<file path="src/rtl/fmdll_pkg.sv">
// fmdll_pkg
// Shared definitions for the FMDLL frame counter: the state encoding, the
// default counter widths, and the N/M legality rule used by the controller.
package fmdll_pkg;

  // Default width of N / N_counter and of M / M_counter.
  localparam int NW_DEFAULT = 4;
  localparam int MW_DEFAULT = 2;

  typedef enum logic [1:0] {
    IDLE = 2'b00,
    RUN  = 2'b01,
    ERR  = 2'b10
  } state_e;

  // A configuration is usable only when neither ratio is zero.
  function automatic logic cfg_legal(input int unsigned n, input int unsigned m);
    return (n != 0) && (m != 0);
  endfunction

endpackage

</file>
<file path="src/rtl/nm_div_counter_wrap_counter.sv">
// wrap_counter
// Counts 1..limit and wraps back to 1. Clear has priority over increment and
// forces the count to 1. The next count is also exported so the parent can
// register flags that line up with the registered count.
//
// Ports:
//   clk        - clock, rising edge
//   rst        - asynchronous active-high reset (count returns to 1)
//   inc        - advance the count this cycle
//   clr        - force the count to 1 this cycle
//   limit      - last value before wrapping
//   count      - registered count, 1..limit
//   count_next - value the count takes at the next edge
//   wrap       - count has reached limit
module wrap_counter #(
  parameter int W = 4
) (
  input  logic         clk,
  input  logic         rst,
  input  logic         inc,
  input  logic         clr,
  input  logic [W-1:0] limit,
  output logic [W-1:0] count,
  output logic [W-1:0] count_next,
  output logic         wrap
);

  logic [W-1:0] count_q;
  logic [W-1:0] count_d;

  assign wrap = (count_q == limit);

  always_comb begin
    count_d = count_q;
    if (clr) begin
      count_d = W'(1);
    end else if (inc) begin
      count_d = wrap ? W'(1) : count_q + W'(1);
    end
  end

  always_ff @(posedge clk or posedge rst) begin
    if (rst) begin
      count_q <= W'(1);
    end else begin
      count_q <= count_d;
    end
  end

  assign count      = count_q;
  assign count_next = count_d;

endmodule

</file>
<file path="src/rtl/nm_div_counter.sv">
// nm_div_counter
// Frame counter for the FMDLL running on the multiplied clock. Divides clk_out
// by N and groups M N-periods into a frame. N and M are captured into shadow
// registers only when starting from IDLE or at a frame wrap, so a live change
// of N/M never disturbs a frame in progress. Zero ratios park the block in ERR.
//
// Ports:
//   clk_out     - multiplied DLL clock, rising edge
//   rst         - asynchronous active-high reset
//   en          - run request, honoured in IDLE and at frame wraps
//   N, M        - requested division ratio / frame length (legal when nonzero)
//   N_counter   - position in the current N-period, 1..N_act
//   M_counter   - position in the current frame, 1..M_act
//   DIV_N       - last cycle of each N-period
//   DIV_M       - first N-period of each frame
//   frame_start - first cycle of each frame
//   cfg_err     - block is in ERR
module nm_div_counter
  import fmdll_pkg::*;
#(
  parameter int NW = NW_DEFAULT,
  parameter int MW = MW_DEFAULT
) (
  input  logic          clk_out,
  input  logic          rst,
  input  logic          en,
  input  logic [NW-1:0] N,
  input  logic [MW-1:0] M,
  output logic [NW-1:0] N_counter,
  output logic [MW-1:0] M_counter,
  output logic          DIV_N,
  output logic          DIV_M,
  output logic          frame_start,
  output logic          cfg_err
);

  state_e        state_q, state_d;
  logic [NW-1:0] n_act_q, n_act_d;
  logic [MW-1:0] m_act_q, m_act_d;
  logic          div_n_q, div_n_d;
  logic          div_m_q, div_m_d;
  logic          frame_start_q, frame_start_d;
  logic          cfg_err_q, cfg_err_d;

  logic          cfg_ok;
  logic          running;
  logic          run_next;
  logic          frame_wrap;
  logic          cnt_clr;
  logic          n_wrap;
  logic          m_wrap;
  logic [NW-1:0] n_cnt_d;
  logic [MW-1:0] m_cnt_d;

  assign cfg_ok     = cfg_legal(32'(N), 32'(M));
  assign running    = (state_q == RUN);
  assign frame_wrap = running && n_wrap && m_wrap;

  always_comb begin
    state_d = state_q;
    n_act_d = n_act_q;
    m_act_d = m_act_q;
    unique case (state_q)
      IDLE: begin
        if (en) begin
          if (cfg_ok) begin
            state_d = RUN;
            n_act_d = N;
            m_act_d = M;
          end else begin
            state_d = ERR;
          end
        end
      end
      RUN: begin
        if (frame_wrap) begin
          if (!en) begin
            state_d = IDLE;
          end else if (!cfg_ok) begin
            state_d = ERR;
          end else begin
            n_act_d = N;
            m_act_d = M;
          end
        end
      end
      ERR: begin
        if (cfg_ok) begin
          state_d = IDLE;
        end
      end
      default: state_d = IDLE;
    endcase
  end

  // Counters sit at 1 outside RUN and on the edge that leaves RUN. At a frame
  // wrap that stays in RUN both counters wrap to 1 on their own, so the new
  // shadows apply from the very next cycle.
  assign run_next = (state_d == RUN);
  assign cnt_clr  = !running || !run_next;

  wrap_counter #(.W(NW)) u_n_cnt (
    .clk        (clk_out),
    .rst        (rst),
    .inc        (running),
    .clr        (cnt_clr),
    .limit      (n_act_q),
    .count      (N_counter),
    .count_next (n_cnt_d),
    .wrap       (n_wrap)
  );

  wrap_counter #(.W(MW)) u_m_cnt (
    .clk        (clk_out),
    .rst        (rst),
    .inc        (running && n_wrap),
    .clr        (cnt_clr),
    .limit      (m_act_q),
    .count      (M_counter),
    .count_next (m_cnt_d),
    .wrap       (m_wrap)
  );

  // Flags are decoded from next-cycle values so they register alongside the counts.
  always_comb begin
    div_n_d       = run_next && (n_cnt_d == n_act_d);
    div_m_d       = run_next && (m_cnt_d == MW'(1));
    frame_start_d = run_next && (n_cnt_d == NW'(1)) && (m_cnt_d == MW'(1));
    cfg_err_d     = (state_d == ERR);
  end

  always_ff @(posedge clk_out or posedge rst) begin
    if (rst) begin
      state_q       <= IDLE;
      n_act_q       <= NW'(1);
      m_act_q       <= MW'(1);
      div_n_q       <= 1'b0;
      div_m_q       <= 1'b0;
      frame_start_q <= 1'b0;
      cfg_err_q     <= 1'b0;
    end else begin
      state_q       <= state_d;
      n_act_q       <= n_act_d;
      m_act_q       <= m_act_d;
      div_n_q       <= div_n_d;
      div_m_q       <= div_m_d;
      frame_start_q <= frame_start_d;
      cfg_err_q     <= cfg_err_d;
    end
  end

  assign DIV_N       = div_n_q;
  assign DIV_M       = div_m_q;
  assign frame_start = frame_start_q;
  assign cfg_err     = cfg_err_q;

endmodule
</file>
<file path="config.mk">
export PLATFORM = asap7
export DESIGN_NAME = nm_div_counter
export DESIGN_NICKNAME = d
export VERILOG_FILES = /design/src/rtl/fmdll_pkg.sv /design/src/rtl/nm_div_counter_wrap_counter.sv /design/src/rtl/nm_div_counter.sv
export SDC_FILE = /design/constraint.sdc
export NUM_CORES = 1
export LEC_CHECK = 0
export ABC_AREA = 1
export BUFFER_PORTS_ARGS = -buffer_cell BUFx4_ASAP7_75t_R
export CAP_MARGIN = 40
export CORE_MARGIN = 2
export CORE_UTILIZATION = 45
export CORNER = BC
export DETAILED_ROUTE_END_ITERATION = 10
export PLACE_DENSITY_LB_ADDON = 0.08
export RECOVER_POWER = 50
export SETUP_SLACK_MARGIN = 5.0
export SYNTH_ARGS = -nofsm -noshare
export SYNTH_HDL_FRONTEND = slang
export SYNTH_SLANG_ARGS = --single-unit
</file>
<file path="constraint.sdc">
# times in ps, capacitances in fF
create_clock -name clk_out -period 265 [get_ports clk_out]
set_input_delay 26.5 -clock clk_out [delete_from_list [all_inputs] [get_ports clk_out]]
set_output_delay 26.5 -clock clk_out [all_outputs]
set_load 10 [all_outputs]
</file>
<file path="asap7_excerpts/config.mk">
# Excerpt of asap7/config.mk
# A value set with ?= is a default, which the design's own settings replace.
export DONT_USE_CELLS          = *x1p*_ASAP7* *xp*_ASAP7*
export DONT_USE_CELLS          += SDF* ICG*
export PLACE_DENSITY ?= 0.60
export MIN_ROUTING_LAYER       ?= M2
export MIN_CLK_ROUTING_LAYER   ?= M4
export MAX_ROUTING_LAYER       ?= M7
</file>
<file path="asap7_excerpts/tech.lef">
# Excerpt of asap7/lef/asap7_tech_1x_201209.lef
LAYER M1
  TYPE ROUTING ;
  DIRECTION VERTICAL ;
  PITCH 0.036 ;
  WIDTH 0.018 ;
END M1
LAYER M2
  TYPE ROUTING ;
  DIRECTION HORIZONTAL ;
  WIDTH 0.018 ;
  PITCH 0.045 0.036 ;
END M2
LAYER M3
  TYPE ROUTING ;
  DIRECTION VERTICAL ;
  PITCH 0.036 ;
  WIDTH 0.018 ;
END M3
LAYER M4
  TYPE ROUTING ;
  DIRECTION HORIZONTAL ;
  PITCH 0.048 ;
  WIDTH 0.024 ;
END M4
LAYER M5
  TYPE ROUTING ;
  DIRECTION VERTICAL ;
  PITCH 0.048 ;
  WIDTH 0.024 ;
END M5
LAYER M6
  TYPE ROUTING ;
  DIRECTION HORIZONTAL ;
  PITCH 0.064 ;
  WIDTH 0.032 ;
END M6
LAYER M7
  TYPE ROUTING ;
  DIRECTION VERTICAL ;
  PITCH 0.064 ;
  WIDTH 0.032 ;
  TYPE ROUTING ;
  DIRECTION VERTICAL ;
END M7
# Excerpt of asap7/lef/asap7sc7p5t_28_R_1x_220121a.lef
SITE asap7sc7p5t
  CLASS CORE ;
  SIZE 0.054 BY 0.270 ;
END asap7sc7p5t
</file>
<file path="asap7_excerpts/setRC.tcl">
# Excerpt of asap7/setRC.tcl
# Resistance in kohm and capacitance in fF, per um of wire. Final timing uses extracted values instead.
set_layer_rc -layer M2 -resistance 4.62311E-02 -capacitance 1.84542E-01
set_layer_rc -layer M3 -resistance 3.63251E-02 -capacitance 1.53955E-01
set_layer_rc -layer M4 -resistance 2.03083E-02 -capacitance 1.89434E-01
set_layer_rc -layer M5 -resistance 1.93005E-02 -capacitance 1.71593E-01
set_layer_rc -layer M6 -resistance 1.18619E-02 -capacitance 1.76146E-01
set_layer_rc -layer M7 -resistance 1.25311E-02 -capacitance 1.47030E-01
set_wire_rc -signal -resistance 3.23151E-02 -capacitance 1.73323E-01
set_wire_rc -clock -resistance 5.13971E-02 -capacitance 1.44549E-01
</file>
<file path="asap7_excerpts/cells.lib">
/* Parts of the Liberty data used for synthesis and timing (excerpt, values as in the source). It
   holds, for a selection of cell families, the type with the most total area after synthesis of run
   1. It also covers part of the worst setup path after layout of run 1. Delay tables are given for
   some arcs of that path, cut to the rows and columns near its slews and loads. Where several
   tables fit an arc's edges, the slowest sets its delay; tables that set no delay on this path are
   left out. The other tables are samples, cut to their first index points. Units and nominal
   conditions, the same in each file, are given once. Everything else is left out. */
/* asap7/lib/NLDM/asap7sc7p5t_SIMPLE_RVT_FF_nldm_211120.lib.gz */
library (asap7sc7p5t_SIMPLE_RVT_FF_nldm_250407) {
  delay_model : table_lookup;
  capacitive_load_unit (1,ff);
  leakage_power_unit : "1pW";
  time_unit : "1ps";
  voltage_unit : "1V";
  input_threshold_pct_fall : 50;
  input_threshold_pct_rise : 50;
  nom_temperature : 0;
  nom_voltage : 0.77;
  output_threshold_pct_fall : 50;
  output_threshold_pct_rise : 50;
  slew_lower_threshold_pct_fall : 10;
  slew_lower_threshold_pct_rise : 10;
  slew_upper_threshold_pct_fall : 90;
  slew_upper_threshold_pct_rise : 90;
  operating_conditions (FF_0.77_0) {
    process : 1;
    temperature : 0;
    voltage : 0.77;
  }
  lu_table_template (delay_template_7x7) {
    variable_1 : input_net_transition;
    variable_2 : total_output_net_capacitance;
  }
  power_lut_template (power_template_7x7) {
    variable_1 : input_transition_time;
    variable_2 : total_output_net_capacitance;
  }
  cell (AND3x2_ASAP7_75t_R) {
    area : 0.10206;
    pin (Y) {
      direction : output;
      function : "(A * B * C)";
      max_capacitance : 92.16;
      timing () {
        related_pin : "B";
        timing_sense : positive_unate;
        timing_type : combinational;
        cell_rise (delay_template_7x7) {
          index_1 ("10, 20");
          index_2 ("1.44, 2.88");
          values ( \
            "21.4611, 24.3906", \
            "23.4622, 26.3911" \
          );
        }
      }
    }
    pin (A) {
      direction : input;
      capacitance : 0.654126;
      rise_capacitance : 0.653265;
      fall_capacitance : 0.654126;
    }
    pin (B) {
      direction : input;
      capacitance : 0.612335;
      rise_capacitance : 0.612335;
      fall_capacitance : 0.60135;
    }
    pin (C) {
      direction : input;
      capacitance : 0.645518;
      rise_capacitance : 0.645518;
      fall_capacitance : 0.633676;
    }
  }
  cell (NAND2x1_ASAP7_75t_R) {
    area : 0.08748;
    cell_leakage_power : 73.0228;
    leakage_power () {
      value : 73.0228;
    }
    pin (Y) {
      direction : output;
      function : "(!A) + (!B)";
      max_capacitance : 46.08;
      internal_power () {
        related_pin : "B";
        rise_power (power_template_7x7) {
          index_1 ("5, 10, 20");
          index_2 ("0.72, 1.44, 2.88");
          values ( \
            "0.258992, 0.283162, 0.305277", \
            "0.236216, 0.257186, 0.281577", \
            "0.228164, 0.240709, 0.257539" \
          );
        }
      }
    }
    pin (A) {
      direction : input;
      capacitance : 1.07898;
      rise_capacitance : 1.07898;
      fall_capacitance : 1.04531;
    }
    pin (B) {
      direction : input;
      capacitance : 1.08055;
      rise_capacitance : 1.07894;
      fall_capacitance : 1.08055;
    }
  }
  cell (NAND2x2_ASAP7_75t_R) {
    area : 0.1458;
    pin (Y) {
      direction : output;
      function : "(!A) + (!B)";
      max_capacitance : 92.16;
      timing () {
        related_pin : "B";
        timing_sense : negative_unate;
        timing_type : combinational;
        cell_rise (delay_template_7x7) {
          index_1 ("20, 40");
          index_2 ("1.44, 2.88, 5.76, 11.52");
          values ( \
            "10.1703, 12.9648, 17.418, 25.23", \
            "13.4707, 17.103, 22.9483, 32.1045" \
          );
        }
      }
    }
    pin (A) {
      direction : input;
      capacitance : 2.09909;
      rise_capacitance : 2.09909;
      fall_capacitance : 2.03619;
    }
    pin (B) {
      direction : input;
      capacitance : 2.22176;
      rise_capacitance : 2.21795;
      fall_capacitance : 2.22176;
    }
  }
  cell (NOR2x1_ASAP7_75t_R) {
    area : 0.08748;
    cell_leakage_power : 45.8729;
    leakage_power () {
      value : 45.8729;
    }
    pin (Y) {
      direction : output;
      function : "(!A * !B)";
      max_capacitance : 46.08;
    }
    pin (A) {
      direction : input;
      capacitance : 1.08944;
      rise_capacitance : 1.05275;
      fall_capacitance : 1.08944;
    }
    pin (B) {
      direction : input;
      capacitance : 1.10419;
      rise_capacitance : 1.10419;
      fall_capacitance : 1.10223;
    }
  }
  cell (NOR2x2_ASAP7_75t_R) {
    area : 0.1458;
    pin (Y) {
      direction : output;
      function : "(!A * !B)";
      max_capacitance : 92.16;
      timing () {
        related_pin : "A";
        timing_sense : negative_unate;
        timing_type : combinational;
        cell_fall (delay_template_7x7) {
          index_1 ("10, 20");
          index_2 ("5.76, 11.52, 23.04");
          values ( \
            "13.7471, 20.5541, 34.041", \
            "16.8879, 23.7455, 37.2477" \
          );
        }
      }
      timing () {
        related_pin : "B";
        timing_sense : negative_unate;
        timing_type : combinational;
        cell_rise (delay_template_7x7) {
          index_1 ("10, 20");
          index_2 ("1.44, 2.88, 5.76");
          values ( \
            "7.48035, 9.57951, 13.4041", \
            "9.25752, 12.0381, 16.54" \
          );
        }
      }
    }
    pin (A) {
      direction : input;
      capacitance : 2.10831;
      rise_capacitance : 2.03878;
      fall_capacitance : 2.10831;
    }
    pin (B) {
      direction : input;
      capacitance : 2.22658;
      rise_capacitance : 2.22658;
      fall_capacitance : 2.22236;
    }
  }
  cell (XNOR2x1_ASAP7_75t_R) {
    area : 0.17496;
    pin (Y) {
      direction : output;
      function : "(A * B) + (!A * !B)";
      max_capacitance : 46.08;
      timing () {
        related_pin : "A";
        timing_sense : positive_unate;
        timing_type : combinational;
        when : "B";
        cell_fall (delay_template_7x7) {
          index_1 ("40, 80, 160");
          index_2 ("1.44, 2.88");
          values ( \
            "22.8167, 25.9073", \
            "28.2472, 31.4364", \
            "35.6837, 39.1145" \
          );
        }
      }
    }
    pin (A) {
      direction : input;
      capacitance : 1.68122;
      rise_capacitance : 1.63658;
      fall_capacitance : 1.68122;
    }
    pin (B) {
      direction : input;
      capacitance : 1.69924;
      rise_capacitance : 1.68495;
      fall_capacitance : 1.69924;
    }
  }
  cell (XOR2x2_ASAP7_75t_R) {
    area : 0.16038;
    pin (Y) {
      direction : output;
      function : "(A * !B) + (!A * B)";
      max_capacitance : 92.16;
      timing () {
        related_pin : "A";
        timing_sense : non_unate;
        timing_type : combinational;
        cell_rise (delay_template_7x7) {
          index_1 ("10, 20");
          index_2 ("1.44, 2.88, 5.76");
          values ( \
            "24.9618, 27.5928, 32.0635", \
            "27.5547, 30.1879, 34.6614" \
          );
        }
      }
    }
    pin (A) {
      direction : input;
      capacitance : 0.995826;
      rise_capacitance : 0.918719;
      fall_capacitance : 0.995826;
    }
    pin (B) {
      direction : input;
      capacitance : 1.08174;
      rise_capacitance : 1.08174;
      fall_capacitance : 1.0752;
    }
  }
}
/* asap7/lib/NLDM/asap7sc7p5t_SEQ_RVT_FF_nldm_220123.lib */
library (asap7sc7p5t_SEQ_RVT_FF_nldm_220123) {
  lu_table_template (delay_template_7x7) {
    variable_1 : input_net_transition;
    variable_2 : total_output_net_capacitance;
  }
  power_lut_template (passive_power_template_7x1) {
    variable_1 : input_transition_time;
  }
  cell (DFFASRHQNx1_ASAP7_75t_R) {
    area : 0.37908;
    leakage_power () {
      value : 190.671;
    }
    pin (QN) {
      direction : output;
      function : "IQN";
      max_capacitance : 46.08;
      timing () {
        related_pin : "CLK";
        timing_sense : non_unate;
        timing_type : rising_edge;
        cell_fall (delay_template_7x7) {
          index_1 ("10, 20, 40");
          index_2 ("5.76, 11.52, 23.04");
          values ( \
            "57.9249, 73.4601, 101.169", \
            "60.73, 76.2625, 103.966", \
            "64.8754, 80.4174, 108.155" \
          );
        }
      }
    }
    pin (CLK) {
      direction : input;
      capacitance : 0.503152;
      rise_capacitance : 0.503152;
      fall_capacitance : 0.502958;
      internal_power () {
        when : "(!D * !RESETN * !SETN * !QN)";
        rise_power (passive_power_template_7x1) {
          index_1 ("5, 10, 20");
          values ( \
            "0.3345, 0.32966, 0.324972" \
          );
        }
      }
    }
    pin (D) {
      direction : input;
      capacitance : 0.623429;
      rise_capacitance : 0.623429;
      fall_capacitance : 0.620511;
    }
    pin (RESETN) {
      direction : input;
      capacitance : 0.802909;
      rise_capacitance : 0.802909;
      fall_capacitance : 0.800303;
    }
    pin (SETN) {
      direction : input;
      capacitance : 1.16446;
      rise_capacitance : 1.16211;
      fall_capacitance : 1.16446;
    }
    ff (IQN,IQNN) {
      clear : "!SETN";
      clocked_on : "CLK";
      next_state : "!D";
      preset : "!RESETN";
    }
  }
}
</file>
# After elaboration in Yosys (flattened, before gate mapping)
# Index checks and enable logic that the tools add are counted.
[classes] n_addsub=2 multipliers=0 n_div=0 order_cmp=0 n_eq_ne=10 shifts=0 mux=21 bitwise_logic=0 n_reduce_logical=15
[op_table] op="$mux W2" n=12
[op_table] op="$mux W4" n=6
[op_table] op="$eq A4 B4 Y1" n=2
[op_table] op="$pmux W4 S2" n=1
[op_table] op="$logic_and A1 B1 Y1" n=7
[op_table] op="$eq A2 B1 Y1 const B" n=3
[op_table] op="$pmux W2 S3" n=1
[op_table] op="$add A4 B1 Y4 const B" n=1
[op_table] op="$eq A2 B2 Y1 const B" n=2
[op_table] op="$eq A4 B1 Y1 const B" n=1
[op_table] op="$pmux W2 S2" n=1
[op_table] op="$reduce_bool A2 Y1" n=2
[op_table] op="$reduce_bool A4 Y1" n=1
[op_table] op="$add A2 B1 Y2 const B" n=1
[op_table] op="$eq A2 B2 Y1" n=1
[op_table] op="$logic_not A1 Y1" n=2
[op_table] op="$logic_not A2 Y1" n=1
[op_table] op="$ne A2 B1 Y1 const B" n=1
[op_table] op="$reduce_and A2 Y1" n=1
[op_table] op="$logic_or A1 B1 Y1" n=1
[word_totals] ff_bits=18 latchBits=0 ram_bits=0 romBits=0 in_bits=9 output_inout_bits=10 elab_cells=57 memories=0

# Logic depth before layout (Yosys ltp)
# Gate-level depths: netlist of run 1.
[depth] ltp_word=13 mapped_depth=12 ltp_nobuf=12

# By module
# Synthesis of run 1 repeated with hierarchy kept, for this count alone.
[hier_totals] hier_cells=152 hier_area_um2=19.698
[by_module_without_submodules] module="nm_div_counter" instances=1 cells_per_inst=92 area_per_inst_um2=11.518 seq_area_each_um2=4.170
[by_module_without_submodules] module="wrap_counter at u_n_cnt" instances=1 cells_per_inst=39 area_per_inst_um2=5.365 seq_area_each_um2=1.516
[by_module_without_submodules] module="wrap_counter at u_m_cnt" instances=1 cells_per_inst=21 area_per_inst_um2=2.814 seq_area_each_um2=0.758

# Least setup slack after synthesis of run 1
# OpenSTA, ideal clock, no wires.
[synth_path] kind="reg-to-reg" startpoint="reg, netlist name cfg_err" endpoint="reg div_n_q (netlist: DIV_N)" setup_time_ps=14.8 t_arrival_ps=213.8 required_time_ps=250.2 path_slack_ps=36.4 path_stages_with_launch=12 path_buffers=0 synth_period_minus_slack_ps=228.6 path_cell_list="DFFASRHQNx1 > INVx3 > NOR2x2 > INVx2 > NOR3x1 > AOI21x1 > NAND2x1 > INVx1 > OAI21x1 > NAND2x1 > NAND2x1 > NOR2x1"
[synth_lines] item="end signal, assigned" line_no="nm_div_counter.sv:145" source="div_n_q <= div_n_d;"
[synth_lines] item="end, declared" line_no="nm_div_counter.sv:40" source="logic div_n_q, div_n_d;"

# Final worst setup path of run 1
[layout_path] startpoint="reg n_act_q[2]" endpoint="reg frame_start_q (netlist: frame_start)"
[layout_via] word_cells_on_any_way=17 classes_between="eq/ne (4); mux (7); reduce/logical (6)"
[layout_lines] item="start, declared" line_no="nm_div_counter.sv:38" source="logic [NW-1:0] n_act_q, n_act_d;"
[layout_lines] item="start signal, assigned" line_no="nm_div_counter.sv:143" source="n_act_q <= n_act_d;"
[layout_lines] item="$eq A4 B4 Y1 (*)" line_no="nm_div_counter_wrap_counter.sv:31" source="assign wrap = (count_q == limit);"
[layout_lines] item="$logic_and A1 B1 Y1 (*)" line_no="nm_div_counter.sv:57, nm_div_counter.sv:116"
[layout_lines] item="$logic_and A1 B1 Y1" line_no="nm_div_counter.sv:57" source="assign frame_wrap = running && n_wrap && m_wrap;"
[layout_lines] item="$mux W2" line_no="nm_div_counter.sv:76" source="if (frame_wrap) begin"
[layout_lines] item="$pmux W2 S3" line_no="nm_div_counter.sv:63" source="unique case (state_q)"
[layout_lines] item="$eq A2 B1 Y1" line_no="nm_div_counter.sv:99" source="assign run_next = (state_d == RUN);"
[layout_lines] item="$logic_not A1 Y1" line_no="nm_div_counter.sv:100" source="assign cnt_clr = !running || !run_next;"
[layout_lines] item="$logic_or A1 B1 Y1" line_no="nm_div_counter.sv:100"
[layout_lines] item="$mux W2 (*)" line_no="nm_div_counter_wrap_counter.sv:35" source="if (clr) begin"
[layout_lines] item="via m_cnt_d[1]" line_no="nm_div_counter.sv:53" source="logic [MW-1:0] m_cnt_d;"
[layout_lines] item="$eq A2 B1 Y1 (*)" line_no="nm_div_counter.sv:128" source="frame_start_d = run_next && (n_cnt_d == NW'(1)) && (m_cnt_d == MW'(1));"
[layout_lines] item="$logic_and A1 B1 Y1 (*)" line_no="nm_div_counter.sv:128"
[layout_lines] item="via frame_start_d" line_no="nm_div_counter.sv:42" source="logic frame_start_q, frame_start_d;"
[layout_lines] item="end signal, assigned" line_no="nm_div_counter.sv:147" source="frame_start_q <= frame_start_d;"
[layout_lines] item="end, declared" line_no="nm_div_counter.sv:42"
# The timed path passes the listed nets; every way through them passes the cells marked *.
# A chain may end at the register's enable or synchronous reset.

# Cells and area after synthesis of run 1, for the excerpt's cell types
[synth_cells_by_type] cell_type="DFFASRHQNx1" n=17 area_um2=6.444
[synth_cells_by_type] cell_type="NAND2x1" n=22 area_um2=1.925
[synth_cells_by_type] cell_type="NOR2x1" n=18 area_um2=1.575
[synth_cells_by_type] cell_type="XOR2x2" n=9 area_um2=1.443
[synth_cells_by_type] cell_type="NAND2x2" n=6 area_um2=0.875
[synth_cells_by_type] cell_type="NOR2x2" n=6 area_um2=0.875
[synth_cells_by_type] cell_type="XNOR2x1" n=2 area_um2=0.350
[synth_cells_by_type] cell_type="AND3x2" n=1 area_um2=0.102
[synth_cells_by_type] cell_type="types not in the excerpt (20)" n=82 area_um2=7.392
[synth_cells_by_type] cell_type="total" n=163 area_um2=20.981

# Worst setup path after layout of run 1, arc by arc
# Loads are pin plus wire capacitance. Wire resistance can move a delay away from a plain table lookup.
[layout_path_start] kind="reg-to-reg" launch_clock_arrival_ps=33.2
[layout_path_arcs] cell_type="DFFASRHQNx1" pins="CLK to QN" edges="rise to fall" input_wire_delay_ps=0.0 in_slew_ps=22.1 fanout=6 load_cap_fF=7.98 cell_delay_ps=66.6
[layout_path_arcs] cell_type="XNOR2x1" pins="A to Y" edges="fall to fall" input_wire_delay_ps=0.8 in_slew_ps=53.7 fanout=1 load_cap_fF=2.29 cell_delay_ps=26.4
[layout_path_arcs] cell_type="NAND2x2" pins="B to Y" edges="fall to rise" input_wire_delay_ps=0.2 in_slew_ps=20.7 fanout=2 load_cap_fF=3.73 cell_delay_ps=14.3
[layout_path_arcs] cell_type="NOR2x2" pins="A to Y" edges="rise to fall" input_wire_delay_ps=0.4 in_slew_ps=17.3 fanout=5 load_cap_fF=6.25 cell_delay_ps=16.5
[layout_path_arcs] cell_type="NAND2x2" pins="B to Y" edges="fall to rise" input_wire_delay_ps=0.4 in_slew_ps=21.7 fanout=2 load_cap_fF=3.65 cell_delay_ps=14.4
[layout_path_arcs] cell_type="NOR2x2" pins="B to Y" edges="rise to fall" input_wire_delay_ps=0.3 in_slew_ps=20.9 fanout=2 load_cap_fF=2.37 cell_delay_ps=10.7
[layout_path_arcs] cell_type="XOR2x2" pins="A to Y" edges="fall to rise" input_wire_delay_ps=0.2 in_slew_ps=16.1 fanout=1 load_cap_fF=2.27 cell_delay_ps=28.0
[layout_path_arcs] cell_type="NOR2x2" pins="B to Y" edges="rise to fall" input_wire_delay_ps=0.2 in_slew_ps=11.8 fanout=2 load_cap_fF=3.11 cell_delay_ps=9.8
[layout_path_arcs] cell_type="NOR2x2" pins="B to Y" edges="fall to rise" input_wire_delay_ps=0.3 in_slew_ps=16.7 fanout=2 load_cap_fF=1.59 cell_delay_ps=8.9
[layout_path_arcs] cell_type="AND3x2" pins="B to Y" edges="rise to rise" input_wire_delay_ps=0.1 in_slew_ps=11.1 fanout=1 load_cap_fF=0.95 cell_delay_ps=20.7
[layout_capture] t_arrival_ps=252.5 required_time_ps=287.4 path_slack_ps=34.9

==> impl_metrics.py, run 1 <==
metrics = {
    "run_status": {
        "status": "complete, no violations",
    },
    "synthesis": {
        "ys_seq_area_share_pct": 30.72,
        "synth_top_cell_area_share_pct": 30.72,
        "synth_area_leaders": "DFFASRHQNx1, NAND2x1, NOR2x1",
        "synth_cells": 163,
        "synth_ff_type": "DFFASRHQNx1",
        "ys_seq_elements": 17,
        "yosysUniqueCellTypes": 28,
        "synth-async-reset-ratio_pct": 100.0,
        "synth_area_leader_cell": "DFFASRHQNx1",
        "synth_area_um2": 20.98,
        "synth_area_per_cell_um2": 0.1287,
        "yosysWarnings": 1,
    },
    "global_routing": {
        "grt_max_degree": 18,
        "grt_use_total_pct": 4.400,
        "grt_overflow": 0,
        "grt_pass1_vias": 1356,
        "grt_pass1_wl_um": 655,
    },
    "drt": {
        "wl_per_cell_um": 1.543,
        "wirelength_um": 381,
        "final_antenna_net_count": 0,
        "drt-m2-wl_um": 133,
        "m3_length_um": 200,
        "vias": 1333,
        "drtIter0Drc": 4,
        "drc_errors": 0,
        "avgViaCountPerCell": 5.397,
        "m4_length_um": 31,
        "dr.pass1.iters": 2,
    },
    "critical_path": {
        "path_max_fanout": 6,
        "worst_path_largest_cell_delay_ps": 67,
        "setup.worst_path.end_class": "register",
        "critPathKind": "reg -> reg",
        "arrival_ps": 252,
        "crit_top_cell": "NOR2x2",
        "cp_cell_sequence": "XNOR2x1 -> NAND2x2 -> NOR2x2 -> NAND2x2 -> NOR2x2 -> XOR2x2 -> NOR2x2 -> NOR2x2 -> AND3x2",
        "critical_path.slowest_cell": "DFFASRHQNx1",
        "r2r_setup_slack_ps": 35,
        "worstSetupStartpointType": "register",
        "crit_required_ps": 287,
    },
    "placed_design": {
        "preCtsSetupSlack_ps": 35.83,
        "place.gp.congestion": 0.5059,
        "postPlaceCellArea_um2": 24.63,
        "hpwl_um": 331.3,
        "portBuffers": 18,
    },
    "floorplan": {
        "io_pins": 19,
        "die_width_um": 10.83,
        "rows": 24,
        "die-area_um2": 117.2,
        "initial_core_util_pct": 47.97,
        "dieHeight_um": 10.83,
        "core_um2": 43.74,
    },
    "power_and_ir_drop": {
        "p_seq_share_pct": 20.0,
        "intPower_uw": 515.4,
        "peakVddDrop_mv": 6.628,
        "p_comb_share_pct": 73.3,
        "clkPwrFrac_pct": 6.7,
        "netSwitchingPower_uw": 574.9,
        "leakagePower_nw": 13.95,
        "powerDensity_nw_per_um2": 43730,
        "p_sw_share_pct": 52.73,
    },
    "timing": {
        "finalHoldViolations": 0,
        "finalSetupViolCount": 0,
        "min_period_over_period_pct": 86.83,
        "finalCriticalPeriod_ps": 230.1,
        "fin_tns_setup_ps": 0,
        "setup_slack_ps": 34.90,
        "slew_violations": 0,
        "rsz0062_at_grt": "false",
        "max_freq_mhz": 4346,
        "max_slew_margin_pct": 64.11,
        "clock_skew_ps": 3.093,
        "tightest_slew_ps": 114.8,
    },
    "layout": {
        "fillerInstances": 267,
        "drive_gt1_share_pct": 30.15,
        "layout_common_cells": "INVx1, NAND2x1, NOR2x1, DFFASRHQNx1, TIEHIx1",
        "fin_nets": 209,
        "finish.utilization_pct": 57.00,
        "diodes": 0,
        "syn_to_final_growth_pct": 18.83,
        "design_area_um2": 24.93,
        "layout_commonest_cell": "INVx1",
    },
    "clock_tree": {
        "cts.sinks": 17,
        "cts_setup_buffers": 0,
        "htreeDepth": 1,
        "cts_resized": 0,
        "numCtsBuffers": 3,
        "cts_max_path_buffers": 2,
        "cts_tree": "done",
        "clk_root_buffer_cell": "BUFx2",
        "clock_latency_ps": 34,
        "cts_hold_buffers": 0,
        "clk_pin_slew_ps": 22,
    },
    "min_path": {
        "min-delay-path-class": "in -> reg",
    },
    "job": {
        "cap_violations": 0,
    },
}
==> power groups by stage <==
stage / clock, mW / combinational [mW] / sequential [mW]
2_1_floorplan: 0 / 0.743 / 0.202
3_3_place_gp: 0 / 0.809 / 0.221
3_5_place_dp: 0 / 0.812 / 0.222
4_1_cts: 0.0740 / 0.815 / 0.219
5_1_grt: 0.0779 / 0.837 / 0.223
6_report: 0.0732 / 0.799 / 0.218
==> worst max-delay path, delay by kind of cell (launching register included) <==
family                    cells  cell delay, ps
and+or+nand+nor               7              95
DFF                           1              67
xor gates and xnor gates      2              54
==> stage by stage <==
stage	power [mW]	std cells	hold slack [ps]
after global routing	1.138	247	8.002
final	1.090	247	9.712
after detailed placement	1.034	243	48.07
after global placement	1.030	243	48.22
after floorplan	0.9456	179	29.42
after CTS	1.108	247	9.535
==> layout make-up <==
cell class	count	area, µm²	share of cell area (%)
timing repair buffer	18	1.691	6.784
sequential	17	6.444	25.85
tap	48	1.400	5.614
clock buffer	4	0.4520	1.813
inverter	35	1.648	6.608
tie	17	0.7436	2.982
multi-input combinational	108	12.55	50.35
==> worst paths after layout <==
path                          endpoint  depth (start not counted)        from
hold reg to reg             m_act_q[0]                          2  m_act_q[0]
setup reg to reg           frame_start                          9  n_act_q[2]
hold / removal              m_act_q[1]                          2        M[1]
min in group asynchronous  frame_start                          2         rst
max in group asynchronous   m_act_q[0]                          2         rst
setup / recovery           frame_start                          9  n_act_q[2]
==> cells by family after synthesis <==
| logic type | after synthesis | synth area share, % |
|---|---|---|
| AO/OA/AOI/OAI | 27 | 14.80 |
| XOR/XNOR | 13 | 10.08 |
| buffers and inverters | 37 | 9.243 |
| flip-flops | 17 | 30.72 |
| other | 1 | 0.2085 |
| AND/OR/NAND/NOR | 68 | 34.95 |
==> flip-flops by register name, indices dropped and copies added (netlist names), 2 cells and up <==
signal,cells
u_n_cnt.count,4
u_m_cnt.count,2
n_act_q,4
m_act_q,2
==> layer usage <==
metal,vias up,share of wire (%),GRT usage (%)
M1,545,-,-
M2,709,35,8.986
M3,62,52,9.257
M4,17,8.1,1.618
M5,0,3.9,1.375
M6,0,0,0
M7,-,0,0
==> synth_stat cells (all sizes together) (3+ instances only) <==
library cell,count
XOR2,9
OAI21,10
NAND3,5
INV,35
NOR2,24
AO21,3
AOI21,10
AND2,4
XNOR2,4
NAND2,28
DFFASRHQN,17
NOR3,3
(Power assumes the default switching activity.)
==> run 2: changes to the inputs <==
- clock period: 265 -> 269 ps (I/O delays scaled with it)
==> impl_metrics.py, run 2 (synthesis gave the netlist of run 1 again) <==
metrics = {
    "layout": {
        "layout_commonest_cell": "INVx1",
        "finish.utilization_pct": 57.00,
        "fin_nets": 209,
        "syn_to_final_growth_pct": 18.83,
        "diodes": 0,
        "multi_input_area_um2": 12.55,
        "drive_gt1_share_pct": 30.15,
        "layout_common_cells": "INVx1, NAND2x1, NOR2x1, DFFASRHQNx1, TIEHIx1",
        "design_area_um2": 24.93,
        "fillerInstances": 237,
        "seqCellArea_um2": 6.444,
    },
    "critical_path": {
        "arrival_ps": 252,
        "crit_required_ps": 291,
        "critPathKind": "reg -> reg",
        "startpoint": "n_act_q[2]",
        "rr_startpoint": "n_act_q[2]",
        "path_max_fanout": 6,
        "worstSetupStartpointType": "register",
        "setup.worst_path.end_class": "register",
    },
    "clock_tree": {
        "clk_pin_slew_ps": 22,
        "cts_setup_buffers": 0,
        "numCtsBuffers": 3,
        "clk_root_buffer_cell": "BUFx2",
        "cts_tree": "done",
        "cts_resized": 0,
        "clock_latency_ps": 34,
        "cts_max_path_buffers": 2,
        "cts.sinks": 17,
        "htreeDepth": 1,
        "cts_hold_buffers": 0,
    },
    "power_and_ir_drop": {
        "p_seq_share_pct": 20.0,
        "powerDensity_nw_per_um2": 43070,
        "p_comb_share_pct": 73.3,
        "netSwitchingPower_uw": 566.1,
        "intPower_uw": 507.8,
        "p_sw_share_pct": 52.71,
        "clkPwrFrac_pct": 6.7,
        "leakagePower_nw": 13.95,
        "peakVddDrop_mv": 7.385,
    },
    "placed_design": {
        "postPlaceCellArea_um2": 24.63,
        "hpwl_um": 325.8,
        "place.gp.congestion": 0.5059,
        "portBuffers": 18,
    },
    "floorplan": {
        "dieHeight_um": 10.83,
        "core_um2": 43.74,
        "die_width_um": 10.83,
        "initial_core_util_pct": 47.97,
        "io_pins": 19,
        "rows": 24,
        "die-area_um2": 117.2,
    },
    "drt": {
        "drt-m2-wl_um": 131,
        "drc_errors": 0,
        "m3_length_um": 192,
        "final_antenna_net_count": 0,
        "dr.pass1.iters": 2,
        "m4_length_um": 29,
        "wirelength_um": 373,
        "vias": 1356,
        "avgViaCountPerCell": 5.490,
        "wl_per_cell_um": 1.510,
        "drtIter0Drc": 5,
    },
    "timing": {
        "finalHoldViolations": 0,
        "slew_violations": 0,
        "clock_skew_ps": 3.286,
        "max_slew_margin_pct": 64.47,
        "max_freq_mhz": 4347,
        "finalCriticalPeriod_ps": 230.1,
        "finalSetupViolCount": 0,
        "min_period_over_period_pct": 85.52,
        "tightest_slew_ps": 113.7,
        "whs_ps": 10.96,
        "fin_tns_setup_ps": 0,
        "rsz0062_at_grt": "false",
    },
    "global_routing": {
        "grt_overflow": 0,
        "grt_use_total_pct": 4.191,
        "grt_pass1_vias": 1355,
        "grt_max_degree": 18,
        "grt_pass1_wl_um": 620,
    },
    "job": {
        "cap_violations": 0,
    },
    "min_path": {
        "min-delay-path-class": "in -> reg",
        "min_from": "M[1]",
    },
    "run_status": {
        "status": "complete, no violations",
    },
}
## run 2: final cells by class
cell class / count / share of cell area (%)
multi-input cells: 108 / 50.35
flip-flops and latches: 17 / 25.85
repair buffers: 18 / 6.784
inverters: 35 / 6.608
well taps: 48 / 5.614
tie cells: 17 / 2.982
clock buffers: 4 / 1.813
## run 2: through the flow
| step | setup WS [ps] | total power, mW | cells |
|---|---|---|---|
| floorplan | 40.40 | 0.9316 | 179 |
| global placement | 40.83 | 1.014 | 243 |
| detailed placement | 40.23 | 1.018 | 243 |
| CTS | 37.22 | 1.089 | 247 |
| global route | 28.26 | 1.117 | 247 |
| finish | 38.94 | 1.074 | 247 |
## run 2: layer usage
metal / vias to the layer above / track usage, % / share of wire, %
M5: 0 / 1.737 / 5.4
M1: 545 / - / -
M3: 60 / 8.773 / 51
M2: 735 / 8.268 / 35
M7: - / 0 / 0
M6: 0 / 0 / 0
M4: 16 / 1.512 / 7.8
## run 2: final timing paths
kind / to / slack [ps] / depth (start not counted)
setup / recovery: frame_start / 39 / 9
hold / removal: m_act_q[1] / 11 / 2
setup reg to reg: frame_start / 39 / 9
hold reg to reg: m_act_q[0] / 56 / 2
max in group asynchronous: m_act_q[0] / 201 / 2
min in group asynchronous: u_m_cnt.count[1] / 21 / 2
## run 2: power by group through the flow
stage | Combinational, mW | Clock, mW | Sequential (mW)
2_1_floorplan | 0.732 | 0 | 0.199
4_1_cts | 0.801 | 0.0726 | 0.216
3_5_place_dp | 0.799 | 0 | 0.219
6_report | 0.787 | 0.0721 | 0.215
3_3_place_gp | 0.797 | 0 | 0.218
5_1_grt | 0.822 | 0.0757 | 0.219
## run 2: critical path: stages (launching register included)
cell and delay (ps):
DFFASRHQNx1 66, XNOR2x1 26, NAND2x2 14, NOR2x2 16, NAND2x2 14, NOR2x2 11, XOR2x2 28, NOR2x2 10
NOR2x2 9, AND3x2 21
==> run 3: changes to the inputs <==
- CORE_ASPECT_RATIO: default -> 1.5
- GPL_ROUTABILITY_DRIVEN: default -> 0
- SYNTH_HIERARCHICAL: default -> 1
- SYNTH_MINIMUM_KEEP_SIZE: default -> 0
==> impl_metrics.py, run 3 <==
metrics = {
    "critical_path": {
        "arrival_ps": 278,
        "crit_top_cell": "INVx1",
        "cp_num_buf_inv": 4,
        "worstSetupStartpointType": "register",
        "worst_path_largest_cell_delay_ps": 52,
        "critPathKind": "reg -> reg",
        "setup.worst_path.end_class": "register",
        "cp_top_family": "simple AND/OR/NAND/NOR gates",
        "path_max_fanout": 4,
        "r2r_setup_slack_ps": 11,
        "cp_cell_sequence": "INVx2 -> XOR2x2 -> NAND2x1 -> NOR2x2 -> AO21x1 -> OA21x2 -> BUFx3 -> INVx1 -> OAI21x1 -> NOR2x1 -> INVx1 -> AND3x1 -> AND4x1",
        "critical_path.slowest_cell": "DFFASRHQNx1",
        "crit_required_ps": 290,
    },
    "synthesis": {
        "yosysWarnings": 34,
        "synth_area_per_cell_um2": 0.1296,
        "ys_seq_area_share_pct": 32.72,
        "synth.most_common_cell": "INVx1",
        "synth_area_leader_cell": "DFFASRHQNx1",
        "synth_cells": 152,
        "yosysUniqueCellTypes": 26,
        "synth_top_cell_area_share_pct": 32.72,
        "synth_common_cells": "INVx1, DFFASRHQNx1, NOR2x1, NAND2x1, OAI21x1",
        "synth_ff_type": "DFFASRHQNx1",
        "synth_area_leaders": "DFFASRHQNx1, XOR2x2, INVx1",
        "synth_area_um2": 19.70,
        "synth-async-reset-ratio_pct": 100.0,
        "ys_seq_elements": 17,
    },
    "timing": {
        "clock_skew_ps": 3.304,
        "finalSetupViolCount": 0,
        "tightest_slew_ps": 78.88,
        "finalCriticalPeriod_ps": 257.6,
        "whs_ps": 6.816,
        "rsz0062_at_grt": "false",
        "max_freq_mhz": 3883,
        "slew_violations": 0,
        "finalHoldViolations": 0,
        "setup_slack_ps": 11.44,
        "min_period_over_period_pct": 95.75,
        "fin_tns_setup_ps": 0,
        "max_slew_margin_pct": 75.35,
    },
    "power_and_ir_drop": {
        "leakagePower_nw": 13.82,
        "powerDensity_nw_per_um2": 44430,
        "peakVddDrop_mv": 15.29,
    },
    "placed_design": {
        "preCtsSetupSlack_ps": 11.89,
        "hpwl_um": 322.4,
        "postPlaceCellArea_um2": 24.71,
        "portBuffers": 18,
        "dp_cells": 252,
    },
    "clock_tree": {
        "clk_pin_slew_ps": 24,
        "cts.sinks": 17,
        "clk_root_buffer_cell": "BUFx2",
        "clock_latency_ps": 34,
        "htreeDepth": 1,
        "cts_max_path_buffers": 2,
        "cts_tree": "done",
        "numCtsBuffers": 3,
    },
    "layout": {
        "drive_gt1_share_pct": 31.19,
        "multi_input_area_um2": 11.52,
        "layout_commonest_cell": "INVx1",
        "fin_nets": 212,
        "seqCellArea_um2": 6.444,
        "layout_common_cells": "INVx1, DFFASRHQNx1, TIEHIx1, NOR2x1, BUFx4",
        "stdcell_count": 260,
        "syn_to_final_growth_pct": 29.09,
        "design_area_um2": 25.43,
        "diodes": 0,
        "fillerInstances": 246,
    },
    "floorplan": {
        "rows": 29,
        "die_width_um": 9.401,
        "initial_core_util_pct": 47.06,
        "dieHeight_um": 12.10,
        "die-area_um2": 113.8,
        "io_pins": 19,
        "core_um2": 41.86,
    },
    "global_routing": {
        "grt_pass1_vias": 1352,
        "grt_overflow": 0,
        "grt_pass1_wl_um": 620,
        "grt_use_total_pct": 4.095,
        "grt_max_degree": 12,
    },
    "min_path": {
        "min-delay-path-class": "in -> async",
    },
    "drt": {
        "drtIter0Drc": 12,
        "final_antenna_net_count": 0,
        "wirelength_um": 365,
        "wl_per_cell_um": 1.404,
        "dr.pass1.iters": 2,
        "vias": 1295,
        "drc_errors": 0,
        "avgViaCountPerCell": 4.981,
    },
    "job": {
        "cap_violations": 0,
    },
    "run_status": {
        "status": "complete, no violations",
    },
}
-- run 3: path summary, 6_finish.rpt --
check,start,end,cells after the start
min,rst,u_m_cnt/count[1],3
max,n_act_q[3],frame_start,13
max in group asynchronous,rst,m_act_q[0],3
max reg2reg,n_act_q[3],frame_start,13
min reg2reg,n_act_q[3],n_act_q[3],1
min in group clk_out,M[0],m_act_q[0],2
-- run 3: cells by family (layout without fill, tap and decap cells) --
group,count (synthesis),after routing,share of synthesized area [%]
compound gates,29,29,16.80
xor+xnor,18,18,15.17
buf+inv,35,71,8.142
flops,17,17,32.72
other cells,3,17,0.6662
simple gates,50,50,26.50
-- run 3: tightest hold or removal path, delay by kind of cell --
family | cells | cell delay (ps)
buffers and inverters | 3 | 37
-- run 3: what timing repair did --
action | 4_1_cts | 5_1_grt
endpoints found under the setup margin | 0 | 2
gates resized for setup | 0 | 2
hold buffers | 1 | 0
setup buffers | 0 | 3
hold endpoints to repair | 4 | 0
-- run 3: where the power goes --
group | internal, mW | leakage (nW) | total (mW) | switching (mW)
sequential | 0.157 | 1.96 | 0.194 | 0.0372
clock | 0.0402 | 0.359 | 0.0717 | 0.0316
combinational | 0.365 | 11.5 | 0.864 | 0.499
-- run 3: stage by stage --
| step | total power, mW | util (%) |
|---|---|---|
| after floorplan | 0.8965 | - |
| after global placement | 1.030 | 59.04 |
| after detailed placement | 1.039 | 59.04 |
| after CTS | 1.111 | 60.29 |
| after global routing | 1.175 | 60.75 |
| final | 1.130 | 60.75 |
-- run 3: final cells by class --
cell class	count	area share [%]
well taps	58	6.651
repair buffers	32	11.64
inverters	35	6.365
flip-flops and latches	17	25.34
tie cells	17	2.924
clock buffers	4	1.778
multi-input cells	97	45.30
-- run 3: routing by layer --
layer	share of wire (%)	track usage, %	wire length [µm]	vias to the layer above
M1	-	-	-	530
M2	38	8.055	139	728
M3	54	9.084	197	31
M4	6.3	1.534	23	6
M5	1.4	0.9437	5	0
M6	0	0	0	0
M7	0	0	0	-
